**src/rtl/jtcop_snd_pkg.sv**
```systemverilog
// Shared constants for the sound mixer: sequencer state encoding, 4.4 unity gain
// and an elaboration-time ceil(log2) helper.
package jtcop_snd_pkg;

  localparam logic [1:0] ST_IDLE = 2'd0;
  localparam logic [1:0] ST_MAC  = 2'd1;
  localparam logic [1:0] ST_DONE = 2'd2;

  localparam logic [7:0] GAIN_UNITY = 8'h10;

  // Never returns less than 1 so it can size vectors safely.
  function automatic int clog2(input int v);
    int r;
    r = 0;
    while ((1 << r) < v) r++;
    return (r < 1) ? 1 : r;
  endfunction

endpackage

```
**src/rtl/jtcop_sndmix_sat.sv**
```systemverilog
// Output stage of the mixer: clamps the scaled accumulator to WOUT bits and
// keeps the clip indicator alive for PEAK_HOLD samples after the last clip.
module jtcop_sndmix_sat
  import jtcop_snd_pkg::*;
#(
  parameter int SW        = 22,
  parameter int WOUT      = 16,
  parameter int PEAK_HOLD = 1024
)(
  input  logic                   rst,
  input  logic                   clk,
  input  logic                   vld,
  input  logic signed [SW-1:0]   acc_sh,
  output logic signed [WOUT-1:0] mixed,
  output logic                   sample,
  output logic                   peak
);

  localparam int HW = clog2(PEAK_HOLD + 1);
  localparam logic signed [SW-1:0] MAXV = SW'((64'sd1 <<< (WOUT - 1)) - 64'sd1);
  localparam logic signed [SW-1:0] MINV = ~MAXV;

  // Returns {clipped, clamped value}.
  function automatic logic [WOUT:0] sat_fn(input logic signed [SW-1:0] v);
    if (v > MAXV)      return {1'b1, MAXV[WOUT-1:0]};
    else if (v < MINV) return {1'b1, MINV[WOUT-1:0]};
    else               return {1'b0, v[WOUT-1:0]};
  endfunction

  logic                   vld_p0_q, vld_p0_d;
  logic signed [SW-1:0]   val_p0_q, val_p0_d;
  logic signed [WOUT-1:0] mixed_q, mixed_d;
  logic                   sample_q, sample_d;
  logic                   peak_q, peak_d;
  logic [HW-1:0]          hold_q, hold_d;
  logic                   clip;
  logic [WOUT-1:0]        sat_val;

  always_comb begin
    vld_p0_d = vld;
    val_p0_d = vld ? acc_sh : val_p0_q;
    {clip, sat_val} = sat_fn(val_p0_q);
    mixed_d  = mixed_q;
    peak_d   = peak_q;
    hold_d   = hold_q;
    sample_d = vld_p0_q;
    if (vld_p0_q) begin
      mixed_d = sat_val;
      if (clip) begin
        peak_d = 1'b1;
        hold_d = HW'(PEAK_HOLD);
      end else begin
        // Peak stays up while any hold count remains, then drops.
        peak_d = (hold_q != '0);
        if (hold_q != '0) hold_d = hold_q - 1'b1;
      end
    end
  end

  // Stage p0: scaled accumulator captured; next edge: clamped result published.
  always_ff @(posedge clk or posedge rst) begin
    if (rst) begin
      vld_p0_q <= 1'b0;
      mixed_q  <= '0;
      sample_q <= 1'b0;
      peak_q   <= 1'b0;
      hold_q   <= '0;
    end else begin
      vld_p0_q <= vld_p0_d;
      mixed_q  <= mixed_d;
      sample_q <= sample_d;
      peak_q   <= peak_d;
      hold_q   <= hold_d;
    end
  end

  always_ff @(posedge clk) begin
    val_p0_q <= val_p0_d;
  end

  assign mixed  = mixed_q;
  assign sample = sample_q;
  assign peak   = peak_q;

endmodule

```
**src/rtl/jtcop_sndmix.sv**
```systemverilog
// Multi-channel sound mixer: one shared multiplier walks the channels after each
// sample strobe, accumulating sample*gain (4.4) and handing the sum to the clamp.
module jtcop_sndmix
  import jtcop_snd_pkg::*;
#(
  parameter int               NCH       = 4,
  parameter int               W         = 16,
  parameter int               WOUT      = 16,
  parameter logic [NCH*8-1:0] GAIN_RST  = {NCH{GAIN_UNITY}},
  parameter int               PEAK_HOLD = 1024
)(
  input  logic                   rst,
  input  logic                   clk,
  input  logic                   cen,
  input  logic [NCH*W-1:0]       ch_in,
  input  logic [NCH-1:0]         ch_en,
  input  logic                   gain_we,
  input  logic [2:0]             gain_sel,
  input  logic [7:0]             gain_din,
  output logic signed [WOUT-1:0] mixed,
  output logic                   sample,
  output logic                   peak,
  output logic                   overrun
);

  localparam int XW    = (W < WOUT) ? WOUT : W;
  localparam int IW    = clog2(NCH);
  localparam int ACC_W = XW + 8 + IW;
  localparam int PW    = XW + 9;

  // Narrow inputs are left-aligned so full scale matches the output range.
  function automatic logic signed [XW-1:0] align(input logic [W-1:0] x);
    return XW'($signed(x)) <<< (XW - W);
  endfunction

  logic [1:0]              state_q, state_d;
  logic [IW-1:0]           idx_q, idx_d;
  logic signed [ACC_W-1:0] acc_q, acc_d;
  logic [7:0]              gain_q [NCH];
  logic [7:0]              gain_d [NCH];
  logic signed [XW-1:0]    smp_q [NCH];
  logic signed [XW-1:0]    smp_d [NCH];
  logic [7:0]              sgain_q [NCH];
  logic [7:0]              sgain_d [NCH];
  logic                    overrun_q, overrun_d;
  logic                    done;
  logic signed [PW-1:0]    prod;

  assign prod = PW'(smp_q[idx_q]) * PW'($signed({1'b0, sgain_q[idx_q]}));

  always_comb begin
    state_d   = state_q;
    idx_d     = idx_q;
    acc_d     = acc_q;
    smp_d     = smp_q;
    sgain_d   = sgain_q;
    gain_d    = gain_q;
    done      = 1'b0;
    overrun_d = cen && (state_q != ST_IDLE);
    for (int i = 0; i < NCH; i++) begin
      if (gain_we && gain_sel == 3'(i)) gain_d[i] = gain_din;
    end
    case (state_q)
      ST_IDLE: begin
        if (cen) begin
          // Shadows see the pre-write gains, so a same-cycle write waits a sample.
          for (int i = 0; i < NCH; i++) begin
            smp_d[i]   = ch_en[i] ? align(ch_in[i*W +: W]) : '0;
            sgain_d[i] = gain_q[i];
          end
          acc_d   = '0;
          idx_d   = '0;
          state_d = ST_MAC;
        end
      end
      ST_MAC: begin
        acc_d = acc_q + ACC_W'(prod);
        if (idx_q == IW'(NCH - 1)) state_d = ST_DONE;
        else                       idx_d   = idx_q + 1'b1;
      end
      ST_DONE: begin
        done    = 1'b1;
        state_d = ST_IDLE;
      end
      default: state_d = ST_IDLE;
    endcase
  end

  always_ff @(posedge clk or posedge rst) begin
    if (rst) begin
      state_q   <= ST_IDLE;
      idx_q     <= '0;
      acc_q     <= '0;
      overrun_q <= 1'b0;
      for (int i = 0; i < NCH; i++) gain_q[i] <= GAIN_RST[i*8 +: 8];
    end else begin
      state_q   <= state_d;
      idx_q     <= idx_d;
      acc_q     <= acc_d;
      overrun_q <= overrun_d;
      gain_q    <= gain_d;
    end
  end

  always_ff @(posedge clk) begin
    smp_q   <= smp_d;
    sgain_q <= sgain_d;
  end

  jtcop_sndmix_sat #(
    .SW        (ACC_W - 4),
    .WOUT      (WOUT),
    .PEAK_HOLD (PEAK_HOLD)
  ) u_sat (
    .rst    (rst),
    .clk    (clk),
    .vld    (done),
    .acc_sh (acc_q[ACC_W-1:4]),
    .mixed  (mixed),
    .sample (sample),
    .peak   (peak)
  );

  assign overrun = overrun_q;

endmodule

```
**config.mk**
```make
export PLATFORM = ihp-sg13g2
export DESIGN_NAME = jtcop_sndmix
export DESIGN_NICKNAME = d
export VERILOG_FILES = /design/src/rtl/jtcop_snd_pkg.sv /design/src/rtl/jtcop_sndmix_sat.sv /design/src/rtl/jtcop_sndmix.sv
export SDC_FILE = /design/constraint.sdc
export NUM_CORES = 1
export LEC_CHECK = 0
export ABC_CLOCK_PERIOD_IN_PS = 5490
export CORE_UTILIZATION = 31
export DETAILED_ROUTE_END_ITERATION = 8
export DONT_BUFFER_PORTS = 1
export GPL_ROUTABILITY_DRIVEN = 0
export PLACE_DENSITY = 0.55
export SKIP_LAST_GASP = 1
export SYNTH_ARGS = -nofsm -noshare
export SYNTH_HDL_FRONTEND = slang
export SYNTH_SLANG_ARGS = --single-unit
```
**constraint.sdc**
```tcl
create_clock -name clk -period 5.49 [get_ports clk]
set_clock_uncertainty 0.05 [all_clocks]
set_input_delay 0 -clock clk [delete_from_list [all_inputs] [get_ports clk]]
set_output_delay 0 -clock clk [all_outputs]
set_load 0.02 [all_outputs]
```
==> impl_metrics.json, run 1 <==
{
  "ys_ff_latch": 211,
  "post-dp-hpwl_um": 45400,
  "nWellTaps": 0,
  "nets": 2414,
  "dpl_cell_area_um2": 29700,
  "diodes": 0,
  "path_max_fanout": 8,
  "drt_pass1_iterations": 4,
  "synth_warnings": 1,
  "finalSetupViolations": 0,
  "tritoncts": "built",
  "wl_per_cell_um": 24.4,
  "yosysMostFrequentCell": "nand2_1",
  "tns_ns": 0,
  "tightest_slew_ns": 0.463,
  "grt_pass1_wl_um": 90500,
  "design_area_um2": 33600,
  "syn_avg_cell_area_um2": 14.5,
  "start_util_pct": 31.2,
  "clkLatencyLatePin_ns": 0.26,
  "grtUsageTotal_pct": 6.04,
  "maxSlewViolCount": 0,
  "drt_iter0_drc": 726,
  "synthCells": 2083,
  "antenna_left": 0,
  "clk_pin_slew_worst_paths_ns": 0.02,
  "yosysTopAreaCell": "dfrbpq_1",
  "core_area_um2": 96400,
  "synth_simple_gate_area_share_pct": 20.8,
  "clock-sinks": 211,
  "viasPerCell": 6.07,
  "drc": 0,
  "min_path_type": "input port to async pin",
  "syn2layout_area_growth_pct": 11.4,
  "htreeDepth": 2,
  "arrival_ns": 4.94,
  "synth_comb_area_leader": "simple AND/OR/NAND/NOR gates",
  "rows": 82,
  "synth_commonest_cells": "387 x nand2_1, 287 x o21ai_1, 211 x dfrbpq_1",
  "timing.fmax_ghz": 0.206,
  "grt_pass1_vias": 14400,
  "max_cap_violations": 0,
  "synth_top_area_share_pct": 34.3,
  "slew_headroom_pct": 81.6,
  "cts_setup_buffers": 0,
  "dieArea_um2": 120000,
  "gr-total-overflow": 0,
  "syn_area_um2": 30100,
  "vias": 14200,
  "root_buffer": "buf_16",
  "synth_cell_types": 36,
  "required_ns": 5.57,
  "cp-end-kind": "register",
  "crit_type": "register to register",
  "max-clock-path-buffers": 3,
  "crit_path_start_kind": "register",
  "fin_crit_sh_pct": 88.5,
  "die_x_um": 347,
  "drive_gt1_share_pct": 2.19,
  "finalCriticalPeriod_ns": 4.86,
  "synth-seq-area-share_pct": 34.3,
  "rsz0062_at_grt": "false",
  "fillers": 6199,
  "regArea_um2": 10300,
  "yosys.area_share.xor_xnor_pct": 11.6,
  "antenna_found_initial": 0,
  "hold_viol": 0,
  "ys.flop_type": "dfrbpq_1",
  "drv_fanout": 0,
  "postLayoutCoreUtil_pct": 34.8,
  "synth_mux_area_share_pct": 8.04,
  "cts_buffers": 32,
  "pin_count": 102,
  "synth-compound-area-share_pct": 16.0,
  "synth_area_leaders": "dfrbpq_1 34%, nand2_1 9.3%, xnor2_1 8.8%",
  "grt_max_degree": 17,
  "finalWirelength_um": 56800,
  "multi_input_area_um2": 17000,
  "die_y_um": 347,
  "ff2ff_path_depth": 23,
  "status": "completed",
  "port-buffer-count": 0
}
layout by cell type, fill, tap and decap left out, types with 9 or more instances in the layout:
cell type	n
mux2_1	81
a21oi_1	88
buf_16	33
and3_1	11
nand2b_1	35
and2_1	49
nand2_1	387
a221oi_1	20
dlygate4sd3_1	143
nor2_1	110
nand4_1	38
xnor2_1	182
a22oi_1	56
nor3_1	26
inv_1	65
or2_1	23
xor2_1	58
a21o_1	37
dfrbpq_1	211
mux4_1	25
nand3_1	18
nand3b_1	9
buf_1	158
tiehi	118
o21ai_1	287
nor2b_1	27
or3_1	10
path summary, 6_finish.rpt:
path	from	endpoint	slack, ns
setup / recovery	idx_q[0]	acc_q[25]	0.63
hold / removal	rst	gain_q[10]	0.02
setup reg to reg	idx_q[0]	acc_q[25]	0.63
hold reg to reg	smp_q[24]	smp_q[24]	0.23
max in group asynchronous	rst	u_sat.mixed[2]	4.30
min in group clk	cen	acc_q[5]	0.07
area by class of cell:
cell class	count	area share (%)
inverter	64	1.04
clock inverter	2	0.0486
sequential	211	30.8
clock buffer	33	4.46
timing repair buffer	303	10.4
tie	118	2.55
multi-input combinational	1601	50.7
timing repair:
action	CTS	global route
hold endpoints to repair	100	0
hold buffers	143	0
resized for setup	0	0
logic make-up (layout without fill, tap and decap cells):
family,count (synthesis),count (layout)
other cells,1,118
xor+xnor,240,240
compound gates,492,492
simple gates,763,763
mux,106,106
flops,211,211
buf+inv,270,402
critical path, cell delays in order, from the launching register on:
cell and delay, ns:
dfrbpq_1 0.30, buf_2 0.23, buf_1 0.16, buf_1 0.36
mux4_1 0.33, buf_1 0.19, nand2_1 0.12, o21ai_1 0.21
xnor2_1 0.14, xnor2_1 0.18, xor2_1 0.16, xnor2_1 0.22
a21oi_1 0.12, a221oi_1 0.25, xnor2_1 0.25, nand2_2 0.10
a221oi_1 0.20, o21ai_1 0.23, a221oi_1 0.25, or2_2 0.15
a21o_1 0.07, nand4_1 0.20, or4_1 0.25, nand3_1 0.04
state kept, by name (all words and copies together), names as in the netlist:
register        cells
acc_q              26
gain_q             32
idx_q               2
overrun             1
sgain_q            32
smp_q              64
state_q             2
u_sat.hold_q       11
u_sat.mixed        16
u_sat.peak          1
u_sat.sample        1
u_sat.sample_d      1
u_sat.val_p0_q     22
metal layers:
layer / share of wire [%] / GRT usage (%) / wire length, um / vias up
Metal5: 0.15 / 0.0169 / 85 / -
Metal3: 47 / 10.4 / 26900 / 212
Metal1: - / - / - / 7568
Metal4: 1.7 / 0.0105 / 974 / 6
Metal2: 51 / 14.1 / 28900 / 6365
per-stage QoR:
step	hold WS, ns	std cells	setup WS (ns)
detailed placement	0.0300	2154	0.607
global placement	0.0271	2154	0.707
floorplan	0.0221	2200	1.84
CTS	0.0102	2332	0.598
finish	0.0231	2332	0.633
global route	0.0270	2332	0.166
Power of run 1 is not shown: default switching activity piles up to over one toggle a cycle in this logic, so the estimate is an artifact.
==> run 2: changes to the inputs <==
--- a/config.mk
+++ b/config.mk
@@ -5,6 +5,7 @@
 export SDC_FILE = /design/constraint.sdc
 export NUM_CORES = 1
 export LEC_CHECK = 0
+export ABC_AREA = 1
 export ABC_CLOCK_PERIOD_IN_PS = 5490
 export CORE_UTILIZATION = 31
 export DETAILED_ROUTE_END_ITERATION = 8
==> impl_metrics.json, run 2 <==
{
  "drt_iter0_drc": 667,
  "rows": 80,
  "gr-total-overflow": 0,
  "yosysTopAreaCell": "dfrbpq_1",
  "htreeDepth": 2,
  "rrSetupSlack_ns": 1.01,
  "pin_count": 102,
  "crit_top_cell": "nand2_2",
  "design_area_um2": 33100,
  "synth_cell_types": 38,
  "fin_crit_sh_pct": 81.7,
  "tightest_slew_ns": 0.683,
  "grt_pass1_wl_um": 88800,
  "slew_headroom_pct": 72.8,
  "tritoncts": "built",
  "synth_warnings": 1,
  "r2r-start": "idx_q[0]",
  "drv_fanout": 0,
  "drc": 0,
  "synth-seq-area-share_pct": 35.4,
  "crit_path_start_kind": "register",
  "cts_buffers": 32,
  "clk_pin_slew_worst_paths_ns": 0.03,
  "largest_reg_flops": 64,
  "dieArea_um2": 117000,
  "place_inst": 2331,
  "cts_setup_buffers": 0,
  "syn_avg_cell_area_um2": 13.2,
  "crit_type": "register to register",
  "status": "completed",
  "final_cell_mix": "326 x nand2_1, 247 x inv_1, 237 x o21ai_1",
  "maxSlewViolCount": 0,
  "grt_pass1_vias": 14400,
  "tns_ns": 0,
  "diodes": 0,
  "holdPathEnd": "sgain_q[14]",
  "cts-resized-gates": 0,
  "synth_area_leaders": "dfrbpq_1 35%, nand2_1 8.1%, o21ai_1 7.4%",
  "synth_commonest_cells": "326 x nand2_1, 247 x inv_1, 237 x o21ai_1",
  "top_register": "smp_q",
  "die_x_um": 342,
  "hold_viol": 0,
  "grt_max_degree": 17,
  "drt_pass1_iterations": 4,
  "arrival_ns": 4.58,
  "viasPerCell": 5.62,
  "worstHoldStart": "cen",
  "ff2ff_path_depth": 34,
  "max_cap_violations": 0,
  "vias": 14100,
  "ys_ff_latch": 211,
  "nWellTaps": 0,
  "nets": 2596,
  "finalWirelength_um": 55800,
  "slowest_delay_ns": 0.34,
  "antenna_found_initial": 0,
  "drive_gt1_share_pct": 9.19,
  "syn_area_um2": 29200,
  "timing.fmax_ghz": 0.223,
  "fin_cells": 2513,
  "synthCells": 2220,
  "antenna_left": 0,
  "cp-end-kind": "register",
  "yosysMostFrequentCell": "nand2_1",
  "post-dp-hpwl_um": 45100,
  "root_buffer": "buf_16",
  "largestRegisters": "smp_q: 64 flops, gain_q: 32 flops, sgain_q: 32 flops",
  "rsz0062_at_grt": "false",
  "final_common_cell": "nand2_1",
  "synth_top_area_share_pct": 35.4,
  "clkLatencyLatePin_ns": 0.26,
  "max-clock-path-buffers": 3,
  "r2r_end": "acc_q[25]",
  "ys.flop_type": "dfrbpq_1",
  "finalSetupViolations": 0,
  "start_util_pct": 31.5,
  "required_ns": 5.58,
  "dpl_cell_area_um2": 29200,
  "syn2layout_area_growth_pct": 13.3,
  "core_area_um2": 92800,
  "grtUsageTotal_pct": 6.15,
  "clock-sinks": 211,
  "port-buffer-count": 0,
  "path_max_fanout": 8,
  "min_path_type": "input port to register",
  "finalCriticalPeriod_ns": 4.48,
  "die_y_um": 342,
  "wl_per_cell_um": 22.2,
  "holdPathStages": 2,
  "critical-path-slowest-cell": "xor2_1"
}
==> run 2: cell count changes after synthesis, sizes merged, moves of 29 or more <==
| cell | delta |
|---|---|
| a22oi | -32 |
| buf | -95 |
| inv | +201 |
| mux2 | -59 |
| nand2 | +29 |
| nand3 | +169 |
| nand4 | -37 |
| nor2 | +156 |
| o21ai | -50 |
| xnor2 | -78 |
| xor2 | +35 |
==> run 2: per-stage QoR <==
stage	worst slack [ns]	utilization [%]	hold slack (ns)
after global placement	1.17	31.5	0.0257
final	1.01	35.7	0.0250
after detailed placement	1.02	31.5	0.0292
after floorplan	2.11	-	0.0221
after CTS	1.03	35.7	0.00153
after global routing	0.506	35.7	0.000277
==> run 2: cell type report <==
type	instances	area (um2)
flip-flops and latches	211	10300
repair buffers	253	3180
fillers	6072	59600
inverters	265	1540
multi-input cells	1632	15700
clock buffers	34	1540
tie cells	118	856
==> run 2: critical path, delay by kind of cell, from the launching register on <==
| family | cells | cell delay [ns] |
|---|---|---|
| XOR/XNOR | 7 | 1.35 |
| AND/OR/NAND/NOR | 15 | 1.07 |
| buffers and inverters | 7 | 1.06 |
| AO/OA/AOI/OAI | 5 | 0.56 |
| flip-flops | 1 | 0.28 |
==> run 2: cells by family after synthesis <==
group | share of synthesized area [%]
DFF | 35.4
AOI/OAI and AO/OA | 12.4
muxes | 1.37
and+or+nand+nor | 30.2
buffers and inverters | 11.0
xor gates and xnor gates | 9.78
other | 0.0248
==> run 2: repair_timing <==
action | CTS | global route
hold buffers | 148 | 0
setup endpoints to repair | 0 | 0
hold endpoints to repair | 97 | 0
==> run 2: worst max-delay path by stage <==
| stage | from | end | cells after the start |
|---|---|---|---|
| 4_1_cts | idx_q[0] | acc_q[25] | 34 |
| 2_1_floorplan | idx_q[0] | acc_q[25] | 36 |
| 3_3_place_gp | idx_q[0] | acc_q[25] | 32 |
| 6_report | idx_q[0] | acc_q[25] | 34 |
| 5_1_grt | idx_q[0] | acc_q[25] | 32 |
| 3_5_place_dp | idx_q[0] | acc_q[25] | 34 |
==> run 2: per-layer routing <==
| metal | track usage, % | wire, um | up-vias |
|---|---|---|---|
| Metal1 | - | - | 7663 |
| Metal2 | 14.5 | 29000 | 6236 |
| Metal3 | 10.5 | 25600 | 212 |
| Metal4 | 0.0360 | 1230 | 2 |
| Metal5 | 0 | 21 | - |
Power of run 2 is left out for the same reason.
==> run 3: changes to the inputs <==
--- a/config.mk
+++ b/config.mk
@@ -6,7 +6,7 @@
 export NUM_CORES = 1
 export LEC_CHECK = 0
 export ABC_AREA = 1
-export ABC_CLOCK_PERIOD_IN_PS = 5490
+export ABC_CLOCK_PERIOD_IN_PS = 4300
 export CORE_UTILIZATION = 31
 export DETAILED_ROUTE_END_ITERATION = 8
 export DONT_BUFFER_PORTS = 1
==> constraint.sdc (replaced) <==
create_clock -name clk -period 4.3 [get_ports clk]
set_clock_uncertainty 0.05 [all_clocks]
set_input_delay 0 -clock clk [delete_from_list [all_inputs] [get_ports clk]]
set_output_delay 0 -clock clk [all_outputs]
set_load 0.02 [all_outputs]
==> impl_metrics.json, run 3 (synthesis results as in run 2) <==
{
  "status": "completed",
  "die_x_um": 342,
  "rrSetupSlack_ns": 0.33,
  "crit_start": "idx_q[0]",
  "root_buffer": "buf_16",
  "r2r-start": "idx_q[0]",
  "top_register": "smp_q",
  "drv_fanout": 0,
  "place_inst": 2337,
  "finalWirelength_um": 57000,
  "ff2ff_path_depth": 36,
  "highest_layer": "Metal5",
  "gr-total-overflow": 0,
  "dr_wl_metal3_um": 25800,
  "wl_per_cell_um": 22.4,
  "grtUsageTotal_pct": 6.28,
  "diodes": 0,
  "dieArea_um2": 117000,
  "drt_iter0_drc": 644,
  "crit_type": "register to register",
  "tns_ns": 0,
  "critical-path-slowest-cell": "dfrbpq_2",
  "timing.fmax_ghz": 0.252,
  "path_max_fanout": 8,
  "holdPathEnd": "gain_q[10]",
  "slowest_delay_ns": 0.24,
  "nets": 2624,
  "r2r_end": "acc_q[24]",
  "start_util_pct": 31.5,
  "wl_metal2_um": 29500,
  "hold_viol": 0,
  "grt_pass1_vias": 14600,
  "drc": 0,
  "cp-end-kind": "register",
  "crit_path_start_kind": "register",
  "wl_metal4_um": 1700,
  "fin_cells": 2541,
  "final_common_cell": "nand2_1",
  "grt_pass1_wl_um": 90000,
  "crit_top_cell": "nand2_2",
  "pin_count": 102,
  "setup_ws_ns": 0.332,
  "core_area_um2": 92800,
  "dpl_cell_area_um2": 29200,
  "max_cap_violations": 0,
  "drt_pass1_iterations": 5,
  "finalSetupViolations": 0,
  "grt_max_degree": 17,
  "preCtsSetupSlack_ns": 0.160,
  "post-dp-hpwl_um": 45600,
  "cts_buffers": 32,
  "clock-sinks": 211,
  "fin_crit_sh_pct": 92.3,
  "design_area_um2": 33500,
  "holdPathStages": 4,
  "htreeDepth": 2,
  "final_cell_mix": "319 x nand2_1, 247 x inv_1, 237 x o21ai_1",
  "maxSlewViolCount": 0,
  "rsz0062_at_grt": "true",
  "nWellTaps": 0,
  "clk_pin_slew_worst_paths_ns": 0.02,
  "largestRegisters": "smp_q: 64 flops, gain_q: 32 flops, sgain_q: 32 flops",
  "die_y_um": 342,
  "tritoncts": "built",
  "clkLatencyLatePin_ns": 0.26,
  "vias": 14400,
  "required_ns": 4.39,
  "antenna_left": 0,
  "largest_reg_flops": 64,
  "tightest_slew_ns": 0.608,
  "drive_gt1_share_pct": 10.6,
  "finalCriticalPeriod_ns": 3.97,
  "syn2layout_area_growth_pct": 14.5,
  "rows": 80,
  "antenna_found_initial": 0,
  "max-clock-path-buffers": 3,
  "arrival_ns": 4.06,
  "slew_headroom_pct": 75.7,
  "min_path_type": "input port to register",
  "worstHoldStart": "gain_sel[2]",
  "port-buffer-count": 0,
  "viasPerCell": 5.66
}
## run 3: cell count changes in the layout (fill, tap and decap cells not counted), sizes merged
cell         before  now
buf             139  165
dlygate4sd3     148  150
## run 3: final cells by class
class / count / area (um2)
fill: 5991 / 59300
multi-input combinational: 1632 / 15800
sequential: 211 / 10300
timing repair buffer: 281 / 3460
clock buffer: 34 / 1540
inverter: 265 / 1540
tie: 118 / 856
## run 3: how the worst max path moves through the flow
stage                 to  slack (ns)  cells after the start
6_report       acc_q[24]        0.33                     36
5_1_grt        acc_q[24]       -0.02                     46
4_1_cts        acc_q[25]        0.12                     34
3_5_place_dp   acc_q[25]        0.16                     34
3_3_place_gp   acc_q[24]        0.19                     36
2_1_floorplan  acc_q[25]        0.92                     36
## run 3: per-layer routing
metal	vias up	global-route usage (%)
Metal5	-	0
Metal4	4	0.123
Metal3	284	10.5
Metal2	6371	14.8
Metal1	7727	-
## run 3: worst max-delay path, delay by kind of cell, from the launching register on
kind            cells  cell delay (ns)
compound gates      3             0.28
flops               1             0.24
simple gates       20             1.35
buf+inv             4             0.47
xor+xnor            9             1.46
## run 3: per-stage QoR
stage          utilization [%]  hold slack, ns
4_1_cts                   35.8       0.0000383
2_1_floorplan                -          0.0221
5_1_grt                   36.1          0.0262
3_3_place_gp              31.5          0.0254
6_report                  36.1          0.0487
3_5_place_dp              31.5          0.0345
## run 3: repair_timing
item | 4_1_cts | 5_1_grt
gates resized for setup | 0 | 28
hold buffers | 150 | 0
endpoints found under the setup margin | 0 | 6
setup buffers | 0 | 20
endpoints found under the hold margin | 99 | 0
Power of run 3 is left out for the same reason.
